**src/rtl/bytecode_fetch_if.sv**
```systemverilog
// Program-memory port between the fetch unit and the byte-wide ROM.
// Read data is valid in the cycle after the edge that samples mem_re.
interface bytecode_fetch_if #(
   parameter int ADDR_WIDTH = 16
);
   logic [ADDR_WIDTH-1:0] mem_addr;
   logic                  mem_re;
   logic [7:0]            mem_rdata;

   modport master (
      output mem_addr,
      output mem_re,
      input  mem_rdata
   );

   modport slave (
      input  mem_addr,
      input  mem_re,
      output mem_rdata
   );
endinterface

```
**src/rtl/bytecode_fetch.sv**
```systemverilog
// Fetches opcode/arg bytes and big-endian data words from program ROM
// on behalf of the CPU, exposing only complete, current groups.
module bytecode_fetch #(
   parameter int                    ADDR_WIDTH = 16,
   parameter logic [ADDR_WIDTH-1:0] DATA_BASE  = 16'h8000,
   parameter logic [7:0]            NOP_CODE   = 8'h00
) (
   input  logic                  clk,
   input  logic                  rst,
   input  logic [ADDR_WIDTH-1:0] program_counter,
   input  logic [15:0]           dataindex,
   bytecode_fetch_if.master      mem,
   output logic [7:0]            op_code,
   output logic [7:0]            arg1,
   output logic [7:0]            arg2,
   output logic [31:0]           dataparams,
   output logic                  instr_valid,
   output logic                  data_valid
);

   typedef enum logic [1:0] {
      S_IDLE,
      S_IFETCH,
      S_DFETCH
   } state_t;

   state_t                r_state, w_state_n;
   logic [ADDR_WIDTH-1:0] r_fpc, w_fpc_n;
   logic [15:0]           r_fdi, w_fdi_n;
   logic [15:0]           r_fdi_old, w_fdi_old_n;
   logic                  r_ifl, w_ifl_n;
   logic                  r_dfl, w_dfl_n;
   logic [2:0]            r_cnt, w_cnt_n;
   logic                  r_tag_v, w_tag_v_n;
   logic [2:0]            r_tag_idx, w_tag_idx_n;
   logic [2:0][7:0]       r_sh, w_sh_n;
   logic [ADDR_WIDTH-1:0] r_addr, w_addr_n;
   logic                  r_re, w_re_n;
   logic [7:0]            r_op, w_op_n;
   logic [7:0]            r_a1, w_a1_n;
   logic [7:0]            r_a2, w_a2_n;
   logic [31:0]           r_dp, w_dp_n;
   logic                  r_iv, w_iv_n;
   logic                  r_dv, w_dv_n;

   logic                  w_ipend;
   logic                  w_dpend;
   logic [ADDR_WIDTH-1:0] w_dbase;
   logic [2:0]            w_last;
   logic                  w_fin;
   logic                  w_free;
   logic                  w_step;

   always_comb begin
      w_ipend     = (program_counter != r_fpc) || r_ifl;
      w_dpend     = (dataindex != r_fdi) || r_dfl;
      w_dbase     = DATA_BASE + ADDR_WIDTH'({dataindex, 2'b00});
      w_last      = (r_state == S_DFETCH) ? 3'd3 : 3'd2;
      w_fin       = r_tag_v && (r_tag_idx == w_last);
      w_free      = 1'b0;
      w_step      = 1'b0;
      w_state_n   = r_state;
      w_fpc_n     = r_fpc;
      w_fdi_n     = r_fdi;
      w_fdi_old_n = r_fdi_old;
      w_ifl_n     = r_ifl;
      w_dfl_n     = r_dfl;
      w_cnt_n     = r_cnt;
      w_sh_n      = r_sh;
      w_addr_n    = r_addr;
      w_re_n      = r_re;
      w_op_n      = r_op;
      w_a1_n      = r_a1;
      w_a2_n      = r_a2;
      w_dp_n      = r_dp;
      w_iv_n      = r_iv;
      w_dv_n      = r_dv;
      // a tag follows each issued address to the cycle its byte returns
      w_tag_v_n   = r_re;
      w_tag_idx_n = r_cnt;

      if (w_ipend) begin
         w_iv_n = 1'b0;
         w_op_n = NOP_CODE;
      end
      if (w_dpend)
         w_dv_n = 1'b0;

      unique case (r_state)
         S_IDLE: w_free = 1'b1;
         S_IFETCH: begin
            if (program_counter != r_fpc) begin
               w_state_n = S_IDLE;
               w_re_n    = 1'b0;
               w_tag_v_n = 1'b0;
            end else if (w_fin) begin
               w_op_n = r_sh[0];
               w_a1_n = r_sh[1];
               w_a2_n = mem.mem_rdata;
               w_iv_n = 1'b1;
               w_free = 1'b1;
            end else begin
               w_step = 1'b1;
            end
         end
         S_DFETCH: begin
            if (w_ipend) begin
               w_state_n = S_IDLE;
               w_re_n    = 1'b0;
               w_tag_v_n = 1'b0;
               w_fdi_n   = r_fdi_old;
            end else if (dataindex != r_fdi) begin
               w_state_n = S_IDLE;
               w_re_n    = 1'b0;
               w_tag_v_n = 1'b0;
            end else if (w_fin) begin
               w_dp_n    = {r_sh[0], r_sh[1], r_sh[2], mem.mem_rdata};
               w_dv_n    = 1'b1;
               w_dfl_n   = 1'b0;
               w_state_n = S_IDLE;
               w_re_n    = 1'b0;
            end else begin
               w_step = 1'b1;
            end
         end
         default: w_state_n = S_IDLE;
      endcase

      if (w_step) begin
         if (r_tag_v)
            w_sh_n[r_tag_idx[1:0]] = mem.mem_rdata;
         if (r_re && (r_cnt != w_last)) begin
            w_addr_n = r_addr + ADDR_WIDTH'(1);
            w_cnt_n  = r_cnt + 3'd1;
         end else begin
            w_re_n = 1'b0;
         end
      end

      // a finished fetch hands straight over to the next pending one
      if (w_free) begin
         if (w_ipend) begin
            w_fpc_n   = program_counter;
            w_ifl_n   = 1'b0;
            w_cnt_n   = 3'd0;
            w_addr_n  = program_counter;
            w_re_n    = 1'b1;
            w_state_n = S_IFETCH;
         end else if (w_dpend) begin
            w_fdi_old_n = r_fdi;
            w_fdi_n     = dataindex;
            w_cnt_n     = 3'd0;
            w_addr_n    = w_dbase;
            w_re_n      = 1'b1;
            w_state_n   = S_DFETCH;
         end else begin
            w_re_n    = 1'b0;
            w_state_n = S_IDLE;
         end
      end
   end

   always_ff @(posedge clk or negedge rst) begin
      if (!rst) begin
         r_state   <= S_IDLE;
         r_fpc     <= '0;
         r_fdi     <= '0;
         r_fdi_old <= '0;
         r_ifl     <= 1'b1;
         r_dfl     <= 1'b1;
         r_cnt     <= '0;
         r_tag_v   <= 1'b0;
         r_tag_idx <= '0;
         r_sh      <= '0;
         r_addr    <= '0;
         r_re      <= 1'b0;
         r_op      <= NOP_CODE;
         r_a1      <= '0;
         r_a2      <= '0;
         r_dp      <= '0;
         r_iv      <= 1'b0;
         r_dv      <= 1'b0;
      end else begin
         r_state   <= w_state_n;
         r_fpc     <= w_fpc_n;
         r_fdi     <= w_fdi_n;
         r_fdi_old <= w_fdi_old_n;
         r_ifl     <= w_ifl_n;
         r_dfl     <= w_dfl_n;
         r_cnt     <= w_cnt_n;
         r_tag_v   <= w_tag_v_n;
         r_tag_idx <= w_tag_idx_n;
         r_sh      <= w_sh_n;
         r_addr    <= w_addr_n;
         r_re      <= w_re_n;
         r_op      <= w_op_n;
         r_a1      <= w_a1_n;
         r_a2      <= w_a2_n;
         r_dp      <= w_dp_n;
         r_iv      <= w_iv_n;
         r_dv      <= w_dv_n;
      end
   end

   assign mem.mem_addr = r_addr;
   assign mem.mem_re   = r_re;
   assign op_code      = r_op;
   assign arg1         = r_a1;
   assign arg2         = r_a2;
   assign dataparams   = r_dp;
   assign instr_valid  = r_iv;
   assign data_valid   = r_dv;

endmodule

```
**src/flat_wrapper.sv**
```systemverilog
// flat-port wrapper written by rule: the top's interface ports become plain ports
module bytecode_fetch_flat 
#(
   parameter int                    ADDR_WIDTH = 16,
   parameter logic [ADDR_WIDTH-1:0] DATA_BASE  = 16'h8000,
   parameter logic [7:0]            NOP_CODE   = 8'h00
)
  (clk, rst, program_counter, dataindex, op_code, arg1, arg2, dataparams, instr_valid, data_valid, mem_mem_addr, mem_mem_re, mem_mem_rdata);
  bytecode_fetch_if #(.ADDR_WIDTH(ADDR_WIDTH)) mem_i ();
  input  logic clk;
  input  logic rst;
  input  logic [ADDR_WIDTH-1:0] program_counter;
  input  logic [15:0] dataindex;
  output logic [7:0] op_code;
  output logic [7:0] arg1;
  output logic [7:0] arg2;
  output logic [31:0] dataparams;
  output logic instr_valid;
  output logic data_valid;
  output wire logic [$bits(mem_i.mem_addr)-1:0] mem_mem_addr;
  output wire logic [$bits(mem_i.mem_re)-1:0] mem_mem_re;
  input wire logic [$bits(mem_i.mem_rdata)-1:0] mem_mem_rdata;
  assign mem_mem_addr = mem_i.mem_addr;
  assign mem_mem_re = mem_i.mem_re;
  assign mem_i.mem_rdata = mem_mem_rdata;
  bytecode_fetch #(.ADDR_WIDTH(ADDR_WIDTH), .DATA_BASE(DATA_BASE), .NOP_CODE(NOP_CODE)) u_core (.clk(clk), .rst(rst), .program_counter(program_counter), .dataindex(dataindex), .mem(mem_i), .op_code(op_code), .arg1(arg1), .arg2(arg2), .dataparams(dataparams), .instr_valid(instr_valid), .data_valid(data_valid));
endmodule
```
**config.mk**
```make
export PLATFORM = asap7
export DESIGN_NAME = bytecode_fetch_flat
export DESIGN_NICKNAME = d
export VERILOG_FILES = /design/src/rtl/bytecode_fetch_if.sv /design/src/rtl/bytecode_fetch.sv /design/src/flat_wrapper.sv
export SDC_FILE = /design/constraint.sdc
export NUM_CORES = 1
export LEC_CHECK = 0
export BUFFER_PORTS_ARGS = -buffer_cell BUFx2_ASAP7_75t_R
export CAP_MARGIN = 20
export CORE_ASPECT_RATIO = 0.75
export CORE_MARGIN = 1.2
export CORE_UTILIZATION = 65
export CORNER = TC
export CTS_BUF_LIST = BUFx8_ASAP7_75t_R
export CTS_CLUSTER_SIZE = 28
export DETAILED_ROUTE_END_ITERATION = 6
export GPL_ROUTABILITY_DRIVEN = 0
export GPL_TIMING_DRIVEN = 0
export PLACE_DENSITY = 0.95
export SLEW_MARGIN = 20
export SYNTH_ARGS = -nofsm -noshare
export SYNTH_HDL_FRONTEND = slang
export SYNTH_SLANG_ARGS = --single-unit
```
**constraint.sdc**
```tcl
# times in ps, capacitances in fF
create_clock -name clk -period 870 [get_ports clk]
set_clock_uncertainty 5 [all_clocks]
set_input_delay 43.5 -clock clk [delete_from_list [all_inputs] [get_ports clk]]
set_output_delay 43.5 -clock clk [all_outputs]
set_load 1 [all_outputs]
```
**asap7_excerpts/config.mk**
```make
# Some lines of asap7/config.mk
# The design's config.mk overrides what is set with ?=.
export DONT_USE_CELLS          = *x1p*_ASAP7* *xp*_ASAP7*
export DONT_USE_CELLS          += SDF* ICG*
export IO_PLACER_H             ?= M4
export IO_PLACER_V             ?= M5
export MIN_ROUTING_LAYER       ?= M2
export MIN_CLK_ROUTING_LAYER   ?= M4
export MAX_ROUTING_LAYER       ?= M7
```
**asap7_excerpts/tech.lef**
```lef
# Some lines of asap7/lef/asap7_tech_1x_201209.lef
LAYER M1
  TYPE ROUTING ;
  DIRECTION VERTICAL ;
  PITCH 0.036 ;
  WIDTH 0.018 ;
END M1
LAYER M2
  TYPE ROUTING ;
  DIRECTION HORIZONTAL ;
  WIDTH 0.018 ;
  PITCH 0.045 0.036 ;
END M2
LAYER M3
  TYPE ROUTING ;
  DIRECTION VERTICAL ;
  PITCH 0.036 ;
  WIDTH 0.018 ;
END M3
LAYER M4
  TYPE ROUTING ;
  DIRECTION HORIZONTAL ;
  PITCH 0.048 ;
  WIDTH 0.024 ;
END M4
LAYER M5
  TYPE ROUTING ;
  DIRECTION VERTICAL ;
  PITCH 0.048 ;
  WIDTH 0.024 ;
END M5
LAYER M6
  TYPE ROUTING ;
  DIRECTION HORIZONTAL ;
  PITCH 0.064 ;
  WIDTH 0.032 ;
END M6
LAYER M7
  TYPE ROUTING ;
  DIRECTION VERTICAL ;
  PITCH 0.064 ;
  WIDTH 0.032 ;
  TYPE ROUTING ;
  DIRECTION VERTICAL ;
END M7
# Some lines of asap7/lef/asap7sc7p5t_28_R_1x_220121a.lef
SITE asap7sc7p5t
  CLASS CORE ;
  SIZE 0.054 BY 0.270 ;
END asap7sc7p5t
```
**asap7_excerpts/setRC.tcl**
```tcl
# Some lines of asap7/setRC.tcl
# kohm/um and fF/um, for estimates until the routed wires are extracted.
set_layer_rc -layer M2 -resistance 4.62311E-02 -capacitance 1.84542E-01
set_layer_rc -layer M3 -resistance 3.63251E-02 -capacitance 1.53955E-01
set_layer_rc -layer M4 -resistance 2.03083E-02 -capacitance 1.89434E-01
set_layer_rc -layer M5 -resistance 1.93005E-02 -capacitance 1.71593E-01
set_layer_rc -layer M6 -resistance 1.18619E-02 -capacitance 1.76146E-01
set_layer_rc -layer M7 -resistance 1.25311E-02 -capacitance 1.47030E-01
set_wire_rc -signal -resistance 3.23151E-02 -capacitance 1.73323E-01
set_wire_rc -clock -resistance 5.13971E-02 -capacitance 1.44549E-01
```
**asap7_excerpts/cells.lib**
```liberty
/* Parts of the Liberty data used for synthesis and timing (excerpt, values as in the source). It
   holds, for a selection of cell families, the type with the most instances after synthesis of run
   1. It also covers part of the worst setup path after layout of run 1. Some of that path's arcs
   have their delay table, in full. All files have the units and conditions of the first. Everything
   else is left out. */
/* asap7/lib/NLDM/asap7sc7p5t_AO_RVT_TT_nldm_211120.lib.gz */
library (asap7sc7p5t_AO_RVT_TT_nldm_211120) {
  delay_model : table_lookup;
  capacitive_load_unit (1,ff);
  leakage_power_unit : "1pW";
  time_unit : "1ps";
  voltage_unit : "1V";
  nom_temperature : 25;
  nom_voltage : 0.7;
  operating_conditions (PVT_0P7V_25C) {
    process : 1;
    temperature : 25;
    voltage : 0.7;
  }
  cell (AO21x1_ASAP7_75t_R) {
    area : 0.08748;
    leakage_power () {
      value : 121.333;
    }
    pin (Y) {
      direction : output;
      function : "(A1 * A2) + (B)";
      max_capacitance : 46.08;
    }
    pin (A1) {
      direction : input;
      capacitance : 0.556025;
    }
    pin (A2) {
      direction : input;
      capacitance : 0.57002;
    }
    pin (B) {
      direction : input;
      capacitance : 0.570737;
    }
  }
}
/* asap7/lib/NLDM/asap7sc7p5t_INVBUF_RVT_TT_nldm_220122.lib.gz */
library (asap7sc7p5t_INVBUF_RVT_TT_nldm_211120) {
  cell (INVx1_ASAP7_75t_R) {
    area : 0.04374;
    leakage_power () {
      value : 51.1588;
    }
    pin (Y) {
      direction : output;
      function : "!A";
      max_capacitance : 46.08;
    }
    pin (A) {
      direction : input;
      capacitance : 0.619928;
    }
  }
}
/* asap7/lib/NLDM/asap7sc7p5t_OA_RVT_TT_nldm_211120.lib.gz */
library (asap7sc7p5t_OA_RVT_TT_nldm_211120) {
  cell (OA21x2_ASAP7_75t_R) {
    area : 0.10206;
    leakage_power () {
      value : 177.822;
    }
    pin (Y) {
      direction : output;
      function : "(A1 * B) + (A2 * B)";
      max_capacitance : 92.16;
    }
    pin (A1) {
      direction : input;
      capacitance : 0.554684;
    }
    pin (A2) {
      direction : input;
      capacitance : 0.584891;
    }
    pin (B) {
      direction : input;
      capacitance : 0.572654;
    }
  }
}
/* asap7/lib/NLDM/asap7sc7p5t_SEQ_RVT_TT_nldm_220123.lib */
library (asap7sc7p5t_SEQ_RVT_TT_nldm_220123) {
  cell (DFFASRHQNx1_ASAP7_75t_R) {
    area : 0.37908;
    leakage_power () {
      value : 288.555;
    }
    pin (QN) {
      direction : output;
      function : "IQN";
      max_capacitance : 46.08;
    }
    pin (CLK) {
      direction : input;
      capacitance : 0.462899;
    }
    pin (D) {
      direction : input;
      capacitance : 0.561679;
    }
    pin (RESETN) {
      direction : input;
      capacitance : 0.73979;
    }
    pin (SETN) {
      direction : input;
      capacitance : 1.07945;
    }
    ff (IQN,IQNN) {
      clear : "!SETN";
      clocked_on : "CLK";
      next_state : "!D";
      preset : "!RESETN";
    }
  }
}
/* asap7/lib/NLDM/asap7sc7p5t_SIMPLE_RVT_TT_nldm_211120.lib.gz */
library (asap7sc7p5t_SIMPLE_RVT_TT_nldm_211120) {
  lu_table_template (delay_template_7x7_x1) {
    variable_1 : input_net_transition;
    variable_2 : total_output_net_capacitance;
  }
  cell (AND4x1_ASAP7_75t_R) {
    area : 0.10206;
    pin (Y) {
      direction : output;
      function : "(A * B * C * D)";
      max_capacitance : 46.08;
      timing () {
        related_pin : "D";
        timing_sense : positive_unate;
        timing_type : combinational;
        cell_fall (delay_template_7x7_x1) {
          index_1 ("5, 10, 20, 40, 80, 160, 320");
          index_2 ("0.72, 1.44, 2.88, 5.76, 11.52, 23.04, 46.08");
          values ( \
            "15.9667, 18.724, 23.6997, 33.2189, 51.9858, 89.3761, 164.014", \
            "17.7459, 20.509, 25.4792, 35.0057, 53.7801, 91.169, 165.809", \
            "21.4189, 24.1359, 29.1128, 38.6305, 57.4073, 94.7998, 169.442", \
            "27.3522, 30.1761, 35.2053, 44.7367, 63.535, 100.932, 175.578", \
            "35.3536, 38.3396, 43.4464, 53.0912, 71.9501, 109.356, 183.979", \
            "46.1937, 49.467, 54.837, 64.4967, 83.3418, 120.844, 195.547", \
            "60.5173, 64.2591, 70.095, 79.9911, 98.8349, 136.101, 210.823" \
          );
        }
      }
    }
    pin (A) {
      direction : input;
      capacitance : 0.59462;
    }
    pin (B) {
      direction : input;
      capacitance : 0.552521;
    }
    pin (C) {
      direction : input;
      capacitance : 0.549304;
    }
    pin (D) {
      direction : input;
      capacitance : 0.567779;
    }
  }
  cell (NAND2x1_ASAP7_75t_R) {
    area : 0.08748;
    leakage_power () {
      value : 91.2355;
    }
    pin (Y) {
      direction : output;
      function : "(!A) + (!B)";
      max_capacitance : 46.08;
    }
    pin (A) {
      direction : input;
      capacitance : 0.990183;
    }
    pin (B) {
      direction : input;
      capacitance : 0.990331;
    }
  }
  cell (OR5x1_ASAP7_75t_R) {
    area : 0.11664;
    pin (Y) {
      direction : output;
      function : "(A) + (B) + (C) + (D) + (E)";
      max_capacitance : 46.08;
      timing () {
        related_pin : "A";
        timing_sense : positive_unate;
        timing_type : combinational;
        cell_fall (delay_template_7x7_x1) {
          index_1 ("5, 10, 20, 40, 80, 160, 320");
          index_2 ("0.72, 1.44, 2.88, 5.76, 11.52, 23.04, 46.08");
          values ( \
            "36.8071, 41.353, 48.6272, 60.4878, 81.0012, 119.188, 194.038", \
            "37.5952, 42.1319, 49.4016, 61.2732, 81.7868, 119.969, 194.811", \
            "39.6662, 44.2094, 51.4692, 63.3391, 83.8925, 122.037, 196.901", \
            "45.0645, 49.4377, 56.6735, 68.7139, 89.2753, 127.391, 202.287", \
            "54.0777, 58.7202, 66.1094, 78.1715, 98.5103, 136.784, 211.576", \
            "67.3983, 72.0429, 79.4528, 91.5553, 112.456, 150.986, 225.877", \
            "86.2569, 91.3005, 98.9752, 111.239, 132.192, 170.899, 246.521" \
          );
        }
      }
    }
    pin (A) {
      direction : input;
      capacitance : 0.516661;
    }
    pin (B) {
      direction : input;
      capacitance : 0.469667;
    }
    pin (C) {
      direction : input;
      capacitance : 0.468006;
    }
    pin (D) {
      direction : input;
      capacitance : 0.468636;
    }
    pin (E) {
      direction : input;
      capacitance : 0.505944;
    }
  }
}
```
---- Yosys cells after proc, flatten, opt, wreduce, memory -nomap -nowiden ----
Index checks and enable logic that the tools add are counted.
storage, ports and cells
  bits in registers ....................... 158
  input bits .............................. 42
  output and inout bits ................... 75
operators by class
  add/sub/neg operators ................... 3
  magnitude comparators ................... 2
  equality and inequality tests ........... 9
  muxes and demuxes ....................... 61
  bitwise logic cells ..................... 3
  reduce and logical (&&, ||, !) cells .... 12
operators with widths
  kind                      count
  $mux W16                  10
  $mux W8                   5
  $ne A16 B16 Y1            2
  $mux W1                   27
  $bwmux W24                1
  $add A16 B1 Y16 const B   1
  $add A16 B16 Y16 const A  1
  $demux W8 S2              1
  $mux W3                   5
  $mux W2                   7
  $reduce_and A3 Y1         3
  $pmux W1 S2               4
  $pmux W2 S3               1
  $ne A5 B2 Y1 const B      1
  $reduce_and A2 Y1         2
  $reduce_and A4 Y1         1
  $add A3 B1 Y3 const B     1
  $eq A3 B3 Y1              1
  $logic_and A1 B1 Y1       3
  $lt A2 B3 Y1 const B      1
  $ne A3 B1 Y1 const B      1
  $ne A3 B3 Y1              1
  $not A1 Y1                3
  $eq A2 B1 Y1 const B      1
  5 further kinds           6

---- Depth between registers and ports, before layout ----
Gate-level depths: netlist of run 1.
  depth in word-level cells ............... 12
  gate-level depth with buffers ........... 10

---- Least setup slack after synthesis of run 1 ----
Ideal clock, no wire load.
  kind .................................... reg2reg
  from .................................... register u_core.r_addr[1] (netlist: u_core.mem.mem_addr[1])
  to ...................................... register u_core.r_addr[11] (netlist: u_core.mem.mem_addr[11])
  arrival time ............................ 368.8 ps
  data required time ...................... 856.6 ps
  setup slack ............................. 487.8 ps
  cell stages (with the launch flop) ...... 9
  buffers on the path ..................... 1
  period minus slack after synthesis ...... 382.2 ps
  path through ............................ DFFASRHQNx1 > OR5x1 > OR3x2 > OR4x1 > OR4x1 > OA33x2 > BUFx6f > OA21x2 > AO21x2
on the way
  word-level cells in the longest chain between the ends .. 6
RTL lines
  what                           RTL line               RTL
  from (decl)                    bytecode_fetch.sv:37   logic [ADDR_WIDTH-1:0] r_addr, w_addr_n;
  from (signal assigned)         bytecode_fetch.sv:194  r_addr <= w_addr_n;
  $add A16 B1 Y16 (*)            bytecode_fetch.sv:133  w_addr_n = r_addr + ADDR_WIDTH'(1);
  $mux W16 (*)                   bytecode_fetch.sv:132  if (r_re && (r_cnt != w_last)) begin
  $mux W16 (*)                   bytecode_fetch.sv:129  if (w_step) begin
  $mux W16                       bytecode_fetch.sv:149  end else if (w_dpend) begin
  $mux W16                       bytecode_fetch.sv:142  if (w_ipend) begin
  $mux W16 (*)                   bytecode_fetch.sv:141  if (w_free) begin
  named net u_core.w_addr_n[11]  bytecode_fetch.sv:37
Mark *: on every way through the listed nets, which the timed path passes. The rest lies on a longest branch.
A chain may end at the register's enable or synchronous reset.

---- Final worst setup path of run 1 ----
  from .................................... register u_core.r_fdi[0]
  to ...................................... register u_core.r_fdi[12]
on the way
  word-level cells in the longest chain between the ends .. 5
RTL lines
  what                    RTL line               RTL
  from (decl)             bytecode_fetch.sv:29   logic [15:0] r_fdi, w_fdi_n;
  from (signal assigned)  bytecode_fetch.sv:186  r_fdi <= w_fdi_n;
  $ne A16 B16 Y1          bytecode_fetch.sv:56   w_dpend = (dataindex != r_fdi) || r_dfl;
  $logic_or A1 B1 Y1      bytecode_fetch.sv:56
  $mux W16                bytecode_fetch.sv:149
  $mux W16                bytecode_fetch.sv:142
  $mux W16                bytecode_fetch.sv:141
Every way passes these cells.

---- The excerpt's cells in the synthesized netlist of run 1 ----
cells by type
  cell type         count  area of all instances (um^2)
  DFFASRHQNx1       158    59.895
  INVx1             141    6.167
  OA21x2            79     8.063
  NAND2x1           70     6.124
  AO21x1            53     4.636
  AND4x1            29     2.960
  OR5x1             5      0.583
  other types (28)  254    28.241
  all cells         789    116.669

---- Slew, load and delay along the final worst setup path of run 1 ----
With extracted wires. A load is pins plus wire; the timer also models wire resistance, so a delay can differ from the table's value at that load.
start of the path
  kind .................................... reg2reg
  launch clock arrival .................... 64.3 ps
arc by arc
  cell type    arc        transitions   wire delay to the input (ps)  input transition (ps)  fanout  output load (fF)  arc delay (ps)  arrival at the output (ps)
  DFFASRHQNx1  CLK to QN  rise to rise  0.0                           17.8                   3       3.15              70.5            134.8
  XNOR2x2      B to Y     rise to fall  0.5                           42.4                   1       1.06              41.5            176.8
  OR4x1        D to Y     fall to fall  0.2                           10.8                   1       0.62              37.2            214.2
  OR5x1        A to Y     fall to fall  0.0                           13.0                   4       4.60              56.2            270.5
  OR3x1        B to Y     fall to fall  1.6                           46.4                   2       1.35              39.6            311.8
  AND4x1       D to Y     fall to fall  0.2                           17.0                   1       0.76              20.4            332.4
  BUFx3        A to Y     fall to fall  0.1                           9.0                    9       7.12              24.9            357.3
  NOR2x1       A to Y     fall to rise  1.6                           22.4                   7       4.84              30.5            389.4
  BUFx2        A to Y     rise to rise  0.3                           57.3                   10      7.53              43.6            433.4
  AO221x1      B1 to Y    rise to rise  0.6                           38.8                   1       1.10              34.9            468.9
end of the path
  arrival time ............................ 469.1 ps
  data required time ...................... 911.3 ps
  setup slack ............................. 442.2 ps

==> metrics.csv, run 1 <==
metric;value;unit
rows;42;
maxUsedRoutingLayer;M6;
outcome;complete, no violations;
worst-path-max-fanout;10;
regArea;59.9;µm²
clockBufferDepth;2;
yosysTopAreaCell;DFFASRHQNx1;
syn_avg_cell_area;0.148;µm²
crit_chain;XNOR2x2 -> OR4x1 -> OR5x1 -> OR3x1 -> AND4x1 -> BUFx3 -> NOR2x1 -> BUFx2 -> AO221x1;
clk-insertion-delay-late;68;ps
peakVddDrop;1690;µV
worstMarginPinSlew;106;ps
ant_nets;0;
power.leakage;112;nW
ios;117;
die_w;17.9;µm
design_area;142;µm²
htreeDepth;4;
num_vias;8876;
fin_util;0.813;
grt_max_degree;70;
crit_end;u_core.r_fdi[12];
grt_overflow;0;
grt_pass1_wl;4130;µm
chipHeight;14.0;µm
layout-drive-gt1-share;0.333;
power_density;2490;nW/µm²
placement.io_buffers;116;
fmax;2.34;GHz
reg2reg_depth;9;
startpoint_type;flip-flop;
yosys-top-cells-count;DFFASRHQNx1 (158), INVx1 (141), OA21x2 (79), NAND2x1 (70), AO21x1 (53);
relSlewSlack;0.668;
grt_pass1_vias;7845;
synth_top_area_frac;0.513;
synth_area_leaders;DFFASRHQNx1 (51%), OA21x2 (6.9%), INVx1 (5.3%);
drt-pass1-iter-count;4;
cpPeakStageDelay;70;ps
crit_type;reg -> reg;
cp_slowest_cell;DFFASRHQNx1;
crit_buf_inv;2;
vias_per_cell;7.39;
placed_cells;1148;
cts_tree;done;
rr_endpoint;u_core.r_fdi[12];
drv_slew;0;
numCtsBuffers;17;
fin_tns_setup;0;ps
die_area;250;µm²
fill_cells;727;
clkTransAtPathRegs;18;ps
dr_wl_m3;1300;µm
synth.cell_area;117;µm²
num_antenna_cells;0;
crit_cells;9;
wl;2720;µm
dpl_cell_area;135;µm²
setup_viol;0;
layout.nets;1146;
multi_input_area;47.3;µm²
crit_family;simple AND/OR/NAND/NOR gates;
timing.final.ws_setup;442;ps
dpl_worst_slack;454;ps
rsz0062_at_grt;false;
routed-wl-m4;464;µm
wl_m2;826;µm
finalWorstPathRequiredPeriod;428;ps
wl_per_cell;2.27;µm
drv_cap;0;
area_delta_synth_final;21.6;%
worst-endpoint-required;911;ps
grt_usage;0.130;
synthCells;789;
synthArstFlopShare;1.00;
synth_seq_area_share;0.513;
ys_ff_latch;158;
start_util;0.669;
synth_cell_type_count;35;
ys.flop_type;DFFASRHQNx1;
coreArea;175;µm²
startpoint;u_core.r_fdi[0];
cp.arrival;469;ps
crit_path_end_kind;flip-flop;
ff2ff_setup_slack;442;ps
hold_viol;0;
post-synth-top-count-cell;DFFASRHQNx1;
regToRegStartpoint;u_core.r_fdi[0];
final_cells;1201;
min_path_type;in -> reg;
drtIter0Drc;242;
cts_root_buffer;BUFx8;
clkSinkCount;158;
yosysWarnings;1;
post-dp-hpwl;1920;µm
drc_errors;0;
fin_crit_sh;0.492;
==> what timing repair did <==
action / 4_1_cts / 5_1_grt
hold buffers: 19 / 2
setup buffers: 0 / 0
endpoints found under the hold margin: 41 / 2
gates resized for setup: 0 / 0
==> per-layer routing <==
layer | vias to the layer above | track usage
M1 | 3079 | -
M2 | 4685 | 0.307
M3 | 974 | 0.255
M4 | 134 | 0.0388
M5 | 4 | 0.0419
M6 | 0 | 0
M7 | - | 0
==> cell type report <==
| class | count | area share |
|---|---|---|
| Multi-Input combinational cell | 447 | 0.334 |
| Inverter | 141 | 0.0435 |
| Timing Repair Buffer | 139 | 0.0771 |
| Tap cell | 84 | 0.0173 |
| Buffer | 42 | 0.0227 |
| Sequential cell | 158 | 0.422 |
| Clock buffer | 18 | 0.0222 |
| Clock inverter | 14 | 0.0125 |
| Tie cell | 158 | 0.0487 |
==> through the flow <==
step	hold WS, ps	total power, mW
2_1_floorplan	11.8	0.172
3_3_place_gp	50.6	0.185
3_5_place_dp	38.1	0.186
4_1_cts	0.0211	0.352
5_1_grt	0.202	0.361
6_report	2.62	0.353
==> how the worst min path moves through the flow <==
stage | to | start | depth (start not counted) | slack, ps
4_1_cts | u_core.r_fpc[11] | program_counter[11] | 2 | 0.02
3_3_place_gp | u_core.op_code[5] | u_core.r_sh[5] | 1 | 51
2_1_floorplan | u_core.r_dfl | rst | 0 | 12
5_1_grt | u_core.dataparams[0] | mem_mem_rdata[0] | 2 | 0.2
3_5_place_dp | u_core.mem.mem_addr[4] | rst | 1 | 38
6_report | u_core.arg2[7] | mem_mem_rdata[7] | 2 | 3
==> layout by cell type (no fill, tap or decap), types with 17 or more instances in the layout <==
cell	count
TIEHIx1	158
AO21x1	53
NOR2x1	27
NAND2x1	70
AND4x1	29
OA21x2	79
BUFx2	171
XNOR2x2	27
AO221x1	17
BUFx8	18
OAI21x1	18
INVx1	142
DFFASRHQNx1	158
AND2x2	19
==> cells by family after synthesis <==
| group | Yosys count | synth area share |
|---|---|---|
| AOI/OAI and AO/OA | 208 | 0.197 |
| and+or+nand+nor | 204 | 0.161 |
| buffers and inverters | 183 | 0.0805 |
| DFF | 158 | 0.513 |
| xor gates and xnor gates | 35 | 0.0481 |
| other | 1 | 0.000375 |
==> registers in the layout (all words and copies together) (netlist names), 16 cells and up <==
name,cells
u_core.dataparams,32
u_core.mem.mem_addr,16
u_core.r_fdi,16
u_core.r_fdi_old,16
u_core.r_fpc,16
u_core.r_sh,24
==> where the power goes <==
group	total [mW]	internal (mW)	leakage, nW	switching, mW
Sequential	0.152	0.149	26.8	0.00272
Combinational	0.0329	0.0138	79.2	0.0190
Clock	0.168	0.0791	5.95	0.0890
Total	0.353	0.242	112	0.111
Note: power is estimated with default switching activity, not from simulation.
==> run 2, diff against run 1 <==
--- a/config.mk
+++ b/config.mk
@@ -9,14 +9,14 @@
 export CAP_MARGIN = 20
 export CORE_ASPECT_RATIO = 0.75
 export CORE_MARGIN = 1.2
-export CORE_UTILIZATION = 65
+export CORE_UTILIZATION = 54
 export CORNER = TC
 export CTS_BUF_LIST = BUFx8_ASAP7_75t_R
 export CTS_CLUSTER_SIZE = 28
 export DETAILED_ROUTE_END_ITERATION = 6
 export GPL_ROUTABILITY_DRIVEN = 0
 export GPL_TIMING_DRIVEN = 0
-export PLACE_DENSITY = 0.95
+export PLACE_DENSITY = 0.86
 export SLEW_MARGIN = 20
 export SYNTH_ARGS = -nofsm -noshare
 export SYNTH_HDL_FRONTEND = slang
==> constraint.sdc (replaced) <==
# times in ps, capacitances in fF
create_clock -name clk -period 375 [get_ports clk]
set_clock_uncertainty 5 [all_clocks]
set_input_delay 18.75 -clock clk [delete_from_list [all_inputs] [get_ports clk]]
set_output_delay 18.75 -clock clk [all_outputs]
set_load 1 [all_outputs]
==> run 2 against run 1 <==
Against the previous run:
- the flow now finishes with violations (negative setup slack)
- sequential share of layout area down 3.4 points
- final cell count is 9.5% higher
- worst setup slack got worse by 460 ps
- register-to-register slack got worse by 460 ps
- total power is 140% higher
- sequential power up 130%
- critical path type unchanged
- critical endpoint is now u_core.dataparams[15]
==> metrics.csv, run 2 (synthesized netlist as in run 1, its figures left out) <==
metric;value;unit
dpl_cell_area;136;µm²
m2_usage;0.288;
clkSinkCount;158;
power_frac_seq;0.418;
layout-drive-gt1-share;0.406;
layout_commonest_cell;BUFx2;
gr-max-usage-layer;M2;
startpoint;u_core.r_fdi[0];
hold_viol;0;
fill_cells;898;
clkTransAtPathRegs;21;ps
num_antenna_cells;0;
p_switching;274;µW
htreeDepth;4;
wl;2960;µm
cp.arrival;436;ps
chipHeight;15.1;µm
area_delta_synth_final;32.4;%
crit_type;reg -> reg;
worstMarginPinSlew;164;ps
drv_cap;0;
p_int;568;µW
grt_pass1_wl;4330;µm
placement.io_buffers;116;
fin_tns_setup;-1449;ps
peakVddDrop;2590;µV
reg2reg_depth;9;
vias_per_cell;7.25;
drv_slew;0;
clockBufferDepth;2;
clk-insertion-delay-late;69;ps
crit_end;u_core.dataparams[15];
min_path_type;in -> reg;
dpl_worst_slack;-38.1;ps
drt-pass1-iter-count;4;
setup_viol;128;
coreArea;210;µm²
fmax;2.53;GHz
cts_tree;done;
start_util;0.556;
power.leakage;134;nW
design_area;154;µm²
rows;46;
outcome;complete, but fails checks;
grt_usage;0.117;
final_cell_mix;BUFx2 (213), DFFASRHQNx1 (158), TIEHIx1 (158);
relSlewSlack;0.488;
regToRegStartpoint;u_core.r_fdi[0];
die_w;19.4;µm
grt_overflow;0;
worst-path-max-fanout;10;
p_sw_frac;0.326;
worst-endpoint-required;417;ps
final_cells;1315;
ios;117;
die_area;293;µm²
startpoint_type;flip-flop;
crit_path_end_kind;flip-flop;
grt_pass1_vias;8155;
largest_register_ffs;32;
clkPwrFrac;0.472;
ant_nets;0;
p_total;843;µW
drc_errors;0;
fin_crit_sh;1.05;
layout.nets;1252;
grt.m3_usage;0.223;
power_density;5460;nW/µm²
drtIter0Drc;301;
grt_max_degree;66;
post-dp-hpwl;1870;µm
ff2ff_setup_slack;-20;ps
cts_root_buffer;BUFx8;
wl_per_cell;2.25;µm
numCtsBuffers;17;
placed_cells;1156;
rsz0062_at_grt;true;
comb_power_share;0.110;
finalWorstPathRequiredPeriod;395;ps
rr_endpoint;u_core.dataparams[15];
timing.final.ws_setup;-19.6;ps
m4_usage;0.0331;
violations;negative setup slack;
num_vias;9528;
-- run 2: changes by cell type in the layout (fill, tap and decap cells not counted), moves of 3 or more --
cell / delta
NAND2x1: -11
BUFx12f: +6
BUFx3: +39
NAND2x2: +11
BUFx2: +42
BUFx4f: +3
BUFx6f: +15
-- run 2: power groups by stage --
stage	registers, mW	logic [mW]	clock network [mW]
finish	0.352	0.0927	0.398
global route	0.352	0.0961	0.412
CTS	0.352	0.0865	0.396
detailed placement	0.362	0.0695	0
global placement	0.364	0.0658	0
floorplan	0.362	0.0380	0
-- run 2: critical path: stages, from the launching register on --
cell and delay, ps:
DFFASRHQNx1 66, XNOR2x2 40, OR4x1 39, OR5x1 54
OR2x2 33, OR4x1 46, BUFx6f 28, BUFx12f 24
NAND2x1 12, OA21x2 24
-- run 2: worst min path at each step --
stage | slack, ps | depth (start not counted) | endpoint | from
after floorplan | -13 | 0 | u_core.r_dfl | rst
after global placement | 42 | 2 | u_core.r_fpc[3] | program_counter[3]
after detailed placement | 17 | 1 | u_core.arg2[6] | rst
after CTS | 3 | 4 | u_core.r_sh[9] | mem_mem_rdata[1]
after global routing | 0.5 | 4 | u_core.r_sh[9] | mem_mem_rdata[1]
final | 1 | 4 | u_core.r_sh[9] | mem_mem_rdata[1]
-- run 2: metal layers --
metal / share of wire / wire (µm) / vias up
M1: - / - / 3291
M2: 0.32 / 950 / 5095
M3: 0.48 / 1410 / 1016
M4: 0.16 / 484 / 124
M5: 0.038 / 113 / 2
M6: 0.0010 / 3 / 0
M7: 0 / 0 / -
-- run 2: cell type report --
cell class                      count  area (µm²)  share of cell area
Multi-Input combinational cell    447        48.1               0.312
Timing Repair Buffer              245        20.0               0.129
Clock inverter                     15        2.83              0.0183
Tie cell                          158        6.91              0.0448
Clock buffer                       17        2.97              0.0193
Tap cell                           92        2.68              0.0174
Inverter                          141        6.17              0.0399
Buffer                             42        4.86              0.0314
Sequential cell                   158        59.9               0.388
-- run 2: through the flow --
step                hold slack [ps]   util
floorplan                     -12.9      -
global placement               41.8  0.642
detailed placement             17.4  0.646
CTS                            2.96  0.716
global route                  0.476  0.736
finish                         1.01  0.736
-- run 2: timing repair --
item | CTS | global route
setup buffers | 17 | 19
hold endpoints to repair | 160 | 0
pin swaps | 13 | 23
hold buffers | 83 | 0
setup endpoints to repair | 131 | 141
gates resized for setup | 39 | 45
cloned | 1 | 7
